$ cat config.mk
export PLATFORM = ihp-sg13g2
export DESIGN_NAME = serial_add_ctrl
export DESIGN_NICKNAME = d
export VERILOG_FILES = /design/src/rtl/serial_add_ctrl_pkg.sv /design/src/rtl/serial_shift_reg.sv /design/src/rtl/serial_add_ctrl.sv
export SDC_FILE = /design/constraint.sdc
export NUM_CORES = 1
export LEC_CHECK = 0
export BUFFER_PORTS_ARGS = -buffer_cell sg13g2_buf_4
export CAP_MARGIN = 40
export CORE_MARGIN = 18
export CORE_UTILIZATION = 51
export CTS_CLUSTER_SIZE = 5
export DETAILED_ROUTE_END_ITERATION = 7
export MAX_ROUTING_LAYER = Metal4
export PLACE_DENSITY = 0.78
export REMOVE_ABC_BUFFERS = 1
export SKIP_LAST_GASP = 1
export SLEW_MARGIN = 20
export SYNTH_ARGS = -nofsm -noshare
export SYNTH_HDL_FRONTEND = slang
export SYNTH_SLANG_ARGS = --single-unit
$ cat constraint.sdc
create_clock -name clk -period 0.9 [get_ports clk]
set_clock_uncertainty 0.05 [all_clocks]
set_input_delay 0.09 -clock clk [delete_from_list [all_inputs] [get_ports clk]]
set_output_delay 0.09 -clock clk [all_outputs]
set_load 0.005 [all_outputs]
$ cat src/rtl/serial_add_ctrl_pkg.sv
// Shared types and helpers for the bit-serial adder sequencer.
// State encoding, default sizes and the full-adder cell.
package serial_add_ctrl_pkg;

  localparam int WIDTH_DEF = 16;
  localparam int CNT_W_DEF = 4;

  typedef enum logic [1:0] {
    IDLE = 2'd0,
    RUN  = 2'd1,
    DONE = 2'd2
  } state_e;

  // Returns {carry, sum}.
  function automatic logic [1:0] fulladder(
    input logic x,
    input logic y,
    input logic ci
  );
    return {(x & y) | (x & ci) | (y & ci), x ^ y ^ ci};
  endfunction

endpackage

$ cat src/rtl/serial_shift_reg.sv
// Loadable right-shift register with serial input into the MSB.
// Load has priority over shift; reset clears the contents.
module serial_shift_reg #(
  parameter int WIDTH = 16
) (
  input  logic             clk,
  input  logic             reset,
  input  logic             load,
  input  logic             shift,
  input  logic             sin,
  input  logic [WIDTH-1:0] pin,
  output logic [WIDTH-1:0] pout
);

  logic [WIDTH-1:0] q_q;
  logic [WIDTH-1:0] q_d;

  always_comb begin
    q_d = q_q;
    if (load) begin
      q_d = pin;
    end else if (shift) begin
      q_d = {sin, q_q[WIDTH-1:1]};
    end
  end

  always_ff @(posedge clk) begin
    if (reset) begin
      q_q <= '0;
    end else begin
      q_q <= q_d;
    end
  end

  assign pout = q_q;

endmodule

$ cat src/rtl/serial_add_ctrl.sv
// Bit-serial WIDTH-bit adder sequencer: one full adder, LSB first.
// Optional subtract port enabled by defining SERIAL_ADD_SUB_EN.
module serial_add_ctrl
  import serial_add_ctrl_pkg::*;
#(
  parameter int WIDTH = WIDTH_DEF,
  parameter int CNT_W = CNT_W_DEF
) (
  input  logic             clk,
  input  logic             reset,
  input  logic             start,
  input  logic [WIDTH-1:0] a,
  input  logic [WIDTH-1:0] b,
  input  logic             cin,
`ifdef SERIAL_ADD_SUB_EN
  input  logic             sub,
`endif
  output logic             busy,
  output logic             done,
  output logic [WIDTH-1:0] sum,
  output logic             cout
);

  localparam logic [CNT_W-1:0] LAST = CNT_W'(WIDTH - 1);

  state_e           state_q, state_d;
  logic [CNT_W-1:0] cnt_q, cnt_d;
  logic             carry_q, carry_d;
  logic             cout_q, cout_d;
  logic [WIDTH-1:0] a_sr, b_sr;
  logic [WIDTH-1:0] b_ld;
  logic             cin_ld;
  logic             accept, run;
  logic [1:0]       fa;
  logic             unused_sr;

`ifdef SERIAL_ADD_SUB_EN
  // Subtract as a + ~b + 1; cout then reads as "no borrow".
  assign b_ld   = sub ? ~b : b;
  assign cin_ld = sub ? 1'b1 : cin;
`else
  assign b_ld   = b;
  assign cin_ld = cin;
`endif

  assign accept = (state_q == IDLE) && start;
  assign run    = (state_q == RUN);
  assign fa     = fulladder(a_sr[0], b_sr[0], carry_q);

  serial_shift_reg #(.WIDTH(WIDTH)) u_a_sr (
    .clk   (clk),
    .reset (reset),
    .load  (accept),
    .shift (run),
    .sin   (1'b0),
    .pin   (a),
    .pout  (a_sr)
  );

  serial_shift_reg #(.WIDTH(WIDTH)) u_b_sr (
    .clk   (clk),
    .reset (reset),
    .load  (accept),
    .shift (run),
    .sin   (1'b0),
    .pin   (b_ld),
    .pout  (b_sr)
  );

  serial_shift_reg #(.WIDTH(WIDTH)) u_sum_sr (
    .clk   (clk),
    .reset (reset),
    .load  (accept),
    .shift (run),
    .sin   (fa[0]),
    .pin   ({WIDTH{1'b0}}),
    .pout  (sum)
  );

  // Only the LSB of each operand feeds the adder.
  assign unused_sr = ^{a_sr[WIDTH-1:1], b_sr[WIDTH-1:1]};

  always_comb begin
    state_d = state_q;
    cnt_d   = cnt_q;
    carry_d = carry_q;
    cout_d  = cout_q;
    case (state_q)
      IDLE: begin
        if (start) begin
          state_d = RUN;
          cnt_d   = '0;
          carry_d = cin_ld;
        end
      end
      RUN: begin
        carry_d = fa[1];
        cnt_d   = cnt_q + CNT_W'(1);
        if (cnt_q == LAST) begin
          cout_d  = fa[1];
          cnt_d   = '0;
          state_d = DONE;
        end
      end
      DONE: begin
        state_d = IDLE;
      end
      default: begin
        state_d = IDLE;
        cnt_d   = '0;
      end
    endcase
  end

  always_ff @(posedge clk) begin
    if (reset) begin
      state_q <= IDLE;
      cnt_q   <= '0;
      carry_q <= 1'b0;
      cout_q  <= 1'b0;
    end else begin
      state_q <= state_d;
      cnt_q   <= cnt_d;
      carry_q <= carry_d;
      cout_q  <= cout_d;
    end
  end

  assign busy = (state_q == RUN) || (state_q == DONE);
  assign done = (state_q == DONE);
  assign cout = cout_q;

endmodule
$ cat ihp-sg13g2_excerpts/config.mk
# Excerpt of ihp-sg13g2/config.mk
# A value set with ?= is a default, which the design's own settings replace.
export DONT_USE_CELLS += \
sg13g2_lgcp_1 \
sg13g2_sighold \
sg13g2_slgcp_1 \
sg13g2_dfrbp_2
export IO_PLACER_V ?= Metal2
export IO_PLACER_H ?= Metal3
export CORE_MARGIN ?= 17.5
export PLACE_DENSITY ?= 0.65
export MIN_ROUTING_LAYER    ?= Metal2
export MAX_ROUTING_LAYER    ?= Metal5
$ cat ihp-sg13g2_excerpts/tech.lef
# Excerpt of ihp-sg13g2/lef/sg13g2_tech.lef
LAYER Metal1
  TYPE ROUTING ;
  DIRECTION HORIZONTAL ;
  PITCH 0.42 ;
  WIDTH 0.16 ;
END Metal1
LAYER Metal2
  TYPE ROUTING ;
  DIRECTION VERTICAL ;
  PITCH 0.48 ;
  WIDTH 0.20 ;
END Metal2
LAYER Metal3
  TYPE ROUTING ;
  DIRECTION HORIZONTAL ;
  PITCH 0.42 ;
  WIDTH 0.20 ;
END Metal3
LAYER Metal4
  TYPE ROUTING ;
  DIRECTION VERTICAL ;
  PITCH 0.48 ;
  WIDTH 0.20 ;
END Metal4
LAYER Metal5
  TYPE ROUTING ;
  DIRECTION HORIZONTAL ;
  PITCH 0.42 ;
  WIDTH 0.20 ;
END Metal5
# Excerpt of ihp-sg13g2/lef/sg13g2_stdcell.lef
SITE CoreSite
  CLASS CORE ;
  SIZE 0.48 BY 3.78 ;
END CoreSite
$ cat ihp-sg13g2_excerpts/setRC.tcl
# Excerpt of ihp-sg13g2/setRC.tcl
# Resistance in kohm and capacitance in pF, per um of wire. Final timing uses extracted values instead.
set_layer_rc -layer Metal2 -resistance 2.53519E-03 -capacitance 1.69121E-04
set_layer_rc -layer Metal3 -resistance 1.54329E-03 -capacitance 1.82832E-04
set_layer_rc -layer Metal4 -resistance 6.31424E-04 -capacitance 1.66454E-04
set_layer_rc -layer Metal5 -resistance 6.84051E-04 -capacitance 8.57431E-05
set_wire_rc -signal -resistance 2.07259E-03 -capacitance 1.73072E-04
set_wire_rc -clock -resistance 2.48603E-03 -capacitance 1.44812E-04
$ cat ihp-sg13g2_excerpts/cells.lib
/* An excerpt, not the whole library; the values are those that the flow read. It holds, for a
   selection of cell families, the type with the most total area after synthesis. It also covers
   part of the worst setup path after synthesis. Some of that path's arcs have their delay table,
   with only the index points near the path's slews and loads. Where several tables fit an arc's
   edges, the slowest sets its delay; tables that set no delay on this path are left out. Everything
   else is left out. */
/* ihp-sg13g2/lib/sg13g2_stdcell_typ_1p20V_25C.lib */
library (sg13g2_stdcell_typ_1p20V_25C) {
  delay_model : table_lookup;
  capacitive_load_unit (1,pf);
  leakage_power_unit : "1pW";
  time_unit : "1ns";
  voltage_unit : "1V";
  nom_temperature : 25;
  nom_voltage : 1.2;
  operating_conditions (sg13g2_stdcell_typ_1p20V_25C) {
    process : 1;
    temperature : 25;
    voltage : 1.2;
  }
  lu_table_template (TIMING_DELAY_7x7ds1) {
    variable_1 : input_net_transition;
    variable_2 : total_output_net_capacitance;
  }
  cell (sg13g2_a21o_1) {
    area : 12.7008;
    pin (X) {
      direction : "output";
      function : "((A1*A2)+B1)";
      timing () {
        related_pin : "B1";
        timing_sense : positive_unate;
        timing_type : combinational;
        when : "(A1 * !A2)";
        cell_fall (TIMING_DELAY_7x7ds1) {
          index_1 ("0.0966, 0.174");
          index_2 ("0.001, 0.0234, 0.039");
          values ( \
            "0.12255, 0.187535, 0.223801", \
            "0.146158, 0.212662, 0.249121" \
          );
        }
      }
    }
    pin (A1) {
      direction : "input";
      capacitance : 0.00271758;
    }
    pin (A2) {
      direction : "input";
      capacitance : 0.00280734;
    }
    pin (B1) {
      direction : "input";
      capacitance : 0.00263163;
    }
  }
  cell (sg13g2_a21oi_1) {
    area : 9.072;
    cell_leakage_power : 114.477;
    pin (Y) {
      direction : "output";
      function : "!((A1*A2)+B1)";
    }
    pin (A1) {
      direction : "input";
      capacitance : 0.00301392;
    }
    pin (A2) {
      direction : "input";
      capacitance : 0.00304949;
    }
    pin (B1) {
      direction : "input";
      capacitance : 0.00287829;
    }
  }
  cell (sg13g2_buf_8) {
    area : 23.5872;
    pin (X) {
      direction : "output";
      function : "A";
      timing () {
        related_pin : "A";
        timing_sense : positive_unate;
        timing_type : combinational;
        cell_rise (TIMING_DELAY_7x7ds1) {
          index_1 ("0.0186, 0.0966");
          index_2 ("0.001, 0.1872");
          values ( \
            "0.0558704, 0.128711", \
            "0.0936785, 0.167695" \
          );
        }
      }
    }
    pin (A) {
      direction : "input";
      capacitance : 0.00856578;
    }
  }
  cell (sg13g2_dfrbpq_1) {
    area : 48.9888;
    cell_leakage_power : 510.516;
    pin (Q) {
      direction : "output";
      function : "IQ";
      timing () {
        related_pin : "CLK";
        timing_sense : non_unate;
        timing_type : rising_edge;
        cell_rise (TIMING_DELAY_7x7ds1) {
          index_1 ("0.0186, 0.0966, 0.174");
          index_2 ("0.001, 0.0234");
          values ( \
            "0.156312, 0.221556", \
            "0.193883, 0.259702", \
            "0.219552, 0.28525" \
          );
        }
      }
    }
    pin (CLK) {
      direction : "input";
      capacitance : 0.00276968;
    }
    pin (D) {
      direction : "input";
      capacitance : 0.00141962;
    }
    pin (RESET_B) {
      direction : "input";
      capacitance : 0.00508666;
    }
    ff (IQ,IQN) {
      clear : "RESET_B'";
      clocked_on : "CLK";
      next_state : "D";
    }
  }
  cell (sg13g2_nand2_1) {
    area : 7.2576;
    cell_leakage_power : 81.2456;
    pin (Y) {
      direction : "output";
      function : "!(A*B)";
    }
    pin (A) {
      direction : "input";
      capacitance : 0.00288593;
    }
    pin (B) {
      direction : "input";
      capacitance : 0.00297812;
    }
  }
  cell (sg13g2_nand3_1) {
    area : 9.072;
    pin (Y) {
      direction : "output";
      function : "!(A*B*C)";
      timing () {
        related_pin : "B";
        timing_sense : negative_unate;
        timing_type : combinational;
        cell_fall (TIMING_DELAY_7x7ds1) {
          index_1 ("0.0186, 0.0966, 0.174");
          index_2 ("0.001, 0.0234, 0.039");
          values ( \
            "0.0533148, 0.188643, 0.281644", \
            "0.0793009, 0.223065, 0.316535", \
            "0.0964369, 0.254611, 0.349713" \
          );
        }
      }
    }
    pin (A) {
      direction : "input";
      capacitance : 0.00287977;
    }
    pin (B) {
      direction : "input";
      capacitance : 0.00300949;
    }
    pin (C) {
      direction : "input";
      capacitance : 0.00297917;
    }
  }
  cell (sg13g2_nor2_1) {
    area : 7.2576;
    cell_leakage_power : 82.9235;
    pin (Y) {
      direction : "output";
      function : "!(A+B)";
    }
    pin (A) {
      direction : "input";
      capacitance : 0.00304068;
    }
    pin (B) {
      direction : "input";
      capacitance : 0.00291906;
    }
  }
  cell (sg13g2_nor2b_2) {
    area : 12.7008;
    pin (Y) {
      direction : "output";
      function : "!(A+!B_N)";
      timing () {
        related_pin : "B_N";
        timing_sense : positive_unate;
        timing_type : combinational;
        cell_rise (TIMING_DELAY_7x7ds1) {
          index_1 ("0.0186, 0.0966");
          index_2 ("0.001, 0.0468");
          values ( \
            "0.0785573, 0.213982", \
            "0.116584, 0.252127" \
          );
        }
      }
    }
    pin (A) {
      direction : "input";
      capacitance : 0.00567165;
    }
    pin (B_N) {
      direction : "input";
      capacitance : 0.00268047;
    }
  }
  cell (sg13g2_o21ai_1) {
    area : 9.072;
    cell_leakage_power : 126.64;
    pin (Y) {
      direction : "output";
      function : "!((A1+A2)*B1)";
    }
    pin (A1) {
      direction : "input";
      capacitance : 0.00337155;
    }
    pin (A2) {
      direction : "input";
      capacitance : 0.0033406;
    }
    pin (B1) {
      direction : "input";
      capacitance : 0.00320963;
    }
  }
}
The excerpt's cells in the synthesized netlist
{"cell": "dfrbpq_1", "n": 56, "area_um2": 2743.4}
{"cell": "o21ai_1", "n": 46, "area_um2": 417.3}
{"cell": "a21oi_1", "n": 41, "area_um2": 372.0}
{"cell": "nor2_1", "n": 49, "area_um2": 355.6}
{"cell": "nand2_1", "n": 41, "area_um2": 297.6}
{"cell": "buf_8", "n": 4, "area_um2": 94.3}
{"cell": "a21o_1", "n": 7, "area_um2": 88.9}
{"cell": "nor2b_2", "n": 1, "area_um2": 12.7}
{"cell": "nand3_1", "n": 1, "area_um2": 9.1}
{"cell": "other types (20)", "n": 108, "area_um2": 1073.9}
{"cell": "total", "n": 354, "area_um2": 5464.8}

Cell delays on the worst setup path before layout
No wires, ideal clock.
{"block": "synth_path_start", "path_type": "reg-to-reg", "launch_clock_arrival_ns": 0.0000}
{"cell": "dfrbpq_1", "pins": "CLK to Q", "edge_in_out": "rise to rise", "in_slew_ns": 0.0000, "load_pF": 0.0215, "arc_delay_ns": 0.2070, "t_out_ns": 0.2070}
{"cell": "nor2b_2", "pins": "B_N to Y", "edge_in_out": "rise to rise", "in_slew_ns": 0.0959, "load_pF": 0.0087, "arc_delay_ns": 0.1390, "t_out_ns": 0.3460}
{"cell": "buf_8", "pins": "A to X", "edge_in_out": "rise to rise", "in_slew_ns": 0.0556, "load_pF": 0.0301, "arc_delay_ns": 0.0852, "t_out_ns": 0.4312}
{"cell": "nand3_1", "pins": "B to Y", "edge_in_out": "rise to fall", "in_slew_ns": 0.0300, "load_pF": 0.0083, "arc_delay_ns": 0.1015, "t_out_ns": 0.5327}
{"cell": "a21o_1", "pins": "B1 to X", "edge_in_out": "fall to fall", "in_slew_ns": 0.0978, "load_pF": 0.0060, "arc_delay_ns": 0.1374, "t_out_ns": 0.6701}
{"cell": "a21oi_2", "pins": "A2 to Y", "edge_in_out": "fall to rise", "in_slew_ns": 0.0371, "load_pF": 0.0014, "arc_delay_ns": 0.0588, "t_out_ns": 0.7288}
{"block": "synth_capture", "arrival_ns": 0.7288, "t_required_ns": 0.7255, "path_slack_ns": -0.0034}

==> impl_summary.md <==
Final layout
The most frequent standard cell in the layout excluding fill and tap cells is sg13g2_buf_4. The number of antenna diodes in the final layout is 0. After the last flow step, the layout net total stands at 561. The fraction of final layout cells with drive strength greater than 1 is 28.68%.

The post-synthesis to final-layout area growth is 39.74%. The finished cells cover 7637 sq um. The count of filler cells inserted in the layout is just under 500.

Measured on the finished design, the core utilization comes to 72.51%. The post-layout instance count excluding filler cells is approximately 520. The library cells used most frequently in the layout, excluding fill and tap cells, are 70 x sg13g2_buf_4, 56 x sg13g2_tiehi, 54 x sg13g2_dfrbpq_1, 46 x sg13g2_o21ai_1, 39 x sg13g2_nand2_1.

Yosys
The post-synthesis cell area is 5465 sq um. The most common flop cell mapped by yosys is sg13g2_dfrbpq_1. The synthesized area per cell is roughly 15 sq um. The number of different library cells used by synthesis comes to 29. The cell count after synthesis came out at 354. The main combinational cell family by area after synthesis is compound AO/OA/AOI/OAI gates.

The post-synthesis xor/xnor area fraction is 1.062%. Summing the areas of all and, or, nand and nor instances in the mapped netlist gives 20.05% of the synthesized area. The number of warnings printed during yosys synthesis is 1. The post-synthesis mux area share is less than 1%. The area fraction in compound gates after synthesis is 20.78%. The part of the Yosys area used for sequential elements is 50.20%. The synthesized flop and latch total is 56.

Clocking
The clock tree buffer depth is 2. After clock tree synthesis, the clock-pin slew on the worst setup and hold paths is 0.05 ns. The tree is rooted in a sg13g2_buf_4. The hold buffer count at CTS is 0. The number of H-tree levels is 3. The insertion delay of the later-clocked pin in the worst-skew pair is 0.23 ns. Counting the buffers created by CTS gives 9. TritonCTS built the clock tree. The clock sink count is 56.

Drt
The routed design has 11.31 mm of wire. Once detail routing completed, the nets flagged for antenna violations numbered 0. The count of routing violations after the opening detailed-route iteration is approximately 190. The detailed-router iteration count before antenna repair is 4. In the final routing, the length of wire on Metal2 measures 6.287 mm.

The detailed-route DRC error count is 0. After detailed routing, the Metal4 layer carries 346 um of wire. Dividing the detail-routed wire length by the instance count gives 21.63 um. The Metal3 wire length is 4.675 mm. For this block, the via count after detailed routing is 2883.

The via density per instance is between 5 and 6.

Placed design
During placement, the flow inserted port buffers numbering 54. The number of placed instances with taps included is 498. Summed over all nets, the half-perimeter wirelength after detailed placement is 8.495 mm.

At the end of routability-driven placement, the weighted congestion stood at 0.6271. OpenSTA, run right after detailed placement, puts the worst setup slack at -0.05440 ns. The standard cell area after detailed placement is approximately 7000 sq um.

Global routing
Global routing used 20.86% of the available Metal2 tracks. The first-pass GRT wire length is between 15 and 20 mm. Entering global routing, the biggest net connects 9 pins. In the global route stage, Metal3 resource usage came out at 11.88%. After global routing the overflow that remains totals 0. The initial antenna violation count is 0. The peak-usage layer in the global routing report is Metal2.

The number of global-route vias before repair is 2976. Global routing used 11.04% of the available tracks. The global-route Metal4 utilization is 0.1206%.

Worst setup path
Walking the worst path, the cells encountered are inv_4 > buf_8 > nor2_2 > nand2b_1 > buf_4. The slowest stage of the critical path belongs to the cell sg13g2_dfrbpq_2. The critical path buffer and inverter count is 3. The kind of cell with the highest combined delay on the critical path is flip-flops. The maximum fanout along the worst path is 5. In this design, the stage delay of the slowest critical-path cell is 0.24 ns. The data required time at the worst endpoint is 0.76 ns. STA classifies the critical path startpoint as a flop. For the worst setup path, the data arrival time is between 0.8 and 0.9 ns. The worst setup path is captured at an output pin.

The path type of the worst setup path is reg -> out.

Timing
Adding up every negative setup slack in the final design gives -2.248 ns. The max-fanout violation count came to 0. The maximum clock frequency is 1010 MHz. The number of slew-limit violations in the final report is 0.

The number of failing hold endpoints at the final stage is 0. Once routing completed, OpenROAD measured the worst setup slack at -0.08976 ns. The clock period minus worst slack is 0.9898 ns. For the pin with the worst max-slew slack, the measured transition is 0.1756 ns. The worst pin sits at a relative slew slack of 93.00%. The worst path uses 110.0% of the clock period. Setup violations remaining at the end of the flow were counted as between 40 and 50.

The worst hold slack after final layout is 0.02682 ns. Setup repair after global routing could not meet its margin everywhere.

Floorplanning
The die is 139.5 um wide. The floorplan row count is 27. In this run the standard cell core region covers approximately 11000 sq um.

For this design the top-level I/O count stands at 55. The full die area is 19460 sq um. The initial standard-cell utilization of the core is 51.89%. In this run the vertical extent of the chip is 139.5 um.

The flow inserted 0 tap cells.

Run status
The run finished, with violations left. The final reports fail on setup timing.

Pwr
Across the VDD grid, the largest voltage drop is 14810 uV. The design draws 5.079 mW. For this design the static power due to leakage is ~230 nW. The power density over cell area is roughly 670 nW/um^2.

Run
The tool flagged a number of max-cap violations equal to 0.

Min path
The worst min-delay path class is in -> reg.
==> sequential cells by signal, summed over array words and instances, names as in the netlist <==
| name | flops |
|---|---|
| u_sum_sr.pout | 16 |
| carry_q | 1 |
| u_b_sr.pout | 16 |
| state_q | 2 |
| u_a_sr.pout | 16 |
| cout | 1 |
| cnt_q | 4 |
==> tightest hold or removal path, stage by stage <==
cell	delay, ns
sg13g2_buf_4	0.08
sg13g2_a21oi_1	0.03
sg13g2_o21ai_1	0.04
sg13g2_a21oi_1	0.03
==> cell families (layout without fill, tap and decap cells) <==
kind of cell	count (synthesis)	in the layout
AO/OA/AOI/OAI	113	113
XOR/XNOR	4	4
buffers and inverters	45	159
flip-flops	56	56
multiplexers	1	1
other	1	56
AND/OR/NAND/NOR	134	134
==> per-layer routing <==
layer | share of wire [%] | vias to the layer above
Metal1 | - | 1539
Metal2 | 56 | 1279
Metal3 | 41 | 65
Metal4 | 3.1 | 0
Metal5 | 0 | -
==> cell usage after synthesis (4+ instances only) <==
library cell / instances / area (sq um)
sg13g2_a21o_1: 7 / 88.91
sg13g2_a21oi_1: 41 / 372.0
sg13g2_a221oi_1: 13 / 188.7
sg13g2_a22oi_1: 5 / 54.24
sg13g2_buf_1: 12 / 87.09
sg13g2_buf_2: 10 / 90.72
sg13g2_buf_8: 4 / 94.35
sg13g2_dfrbpq_1: 56 / 2743
sg13g2_inv_1: 14 / 76.20
sg13g2_nand2_1: 41 / 297.6
sg13g2_nand2b_1: 5 / 45.36
sg13g2_nor2_1: 49 / 355.6
sg13g2_nor2b_1: 5 / 45.36
sg13g2_nor3_1: 18 / 163.3
sg13g2_o21ai_1: 46 / 417.3
sg13g2_or3_1: 8 / 101.6
==> layout make-up <==
| class | instances | area (sq um) | area share [%] |
|---|---|---|---|
| clock buffers | 9 | 130.6 | 1.711 |
| inverters | 16 | 94.35 | 1.235 |
| multi-input cells | 252 | 2502 | 32.76 |
| flip-flops and latches | 56 | 2747 | 35.97 |
| tie cells | 56 | 406.4 | 5.322 |
| repair buffers | 134 | 1756 | 23.00 |
==> report_power, final <==
group	total (mW)	internal (mW)	switching, mW
sequential	3.57	3.51	0.0604
combinational	0.632	0.313	0.319
clock	0.879	0.369	0.509
total	5.08	4.19	0.888
==> worst paths after layout <==
kind | start | end | slack [ns] | cells past startpoint
hold reg to reg | u_sum_sr.pout[12] | u_sum_sr.pout[11] | 0.25 | 2
setup reg to reg | state_q[1] | u_a_sr.pout[1] | -0.08 | 7
setup / recovery | state_q[1] | busy | -0.09 | 5
hold / removal | reset | u_b_sr.pout[3] | 0.03 | 4
==> timing repair <==
item,CTS,global route
endpoints found under the setup margin,54,56
setup buffers,7,11
resized for setup,32,42
pin swaps,6,12
(Power assumes the default switching activity.)
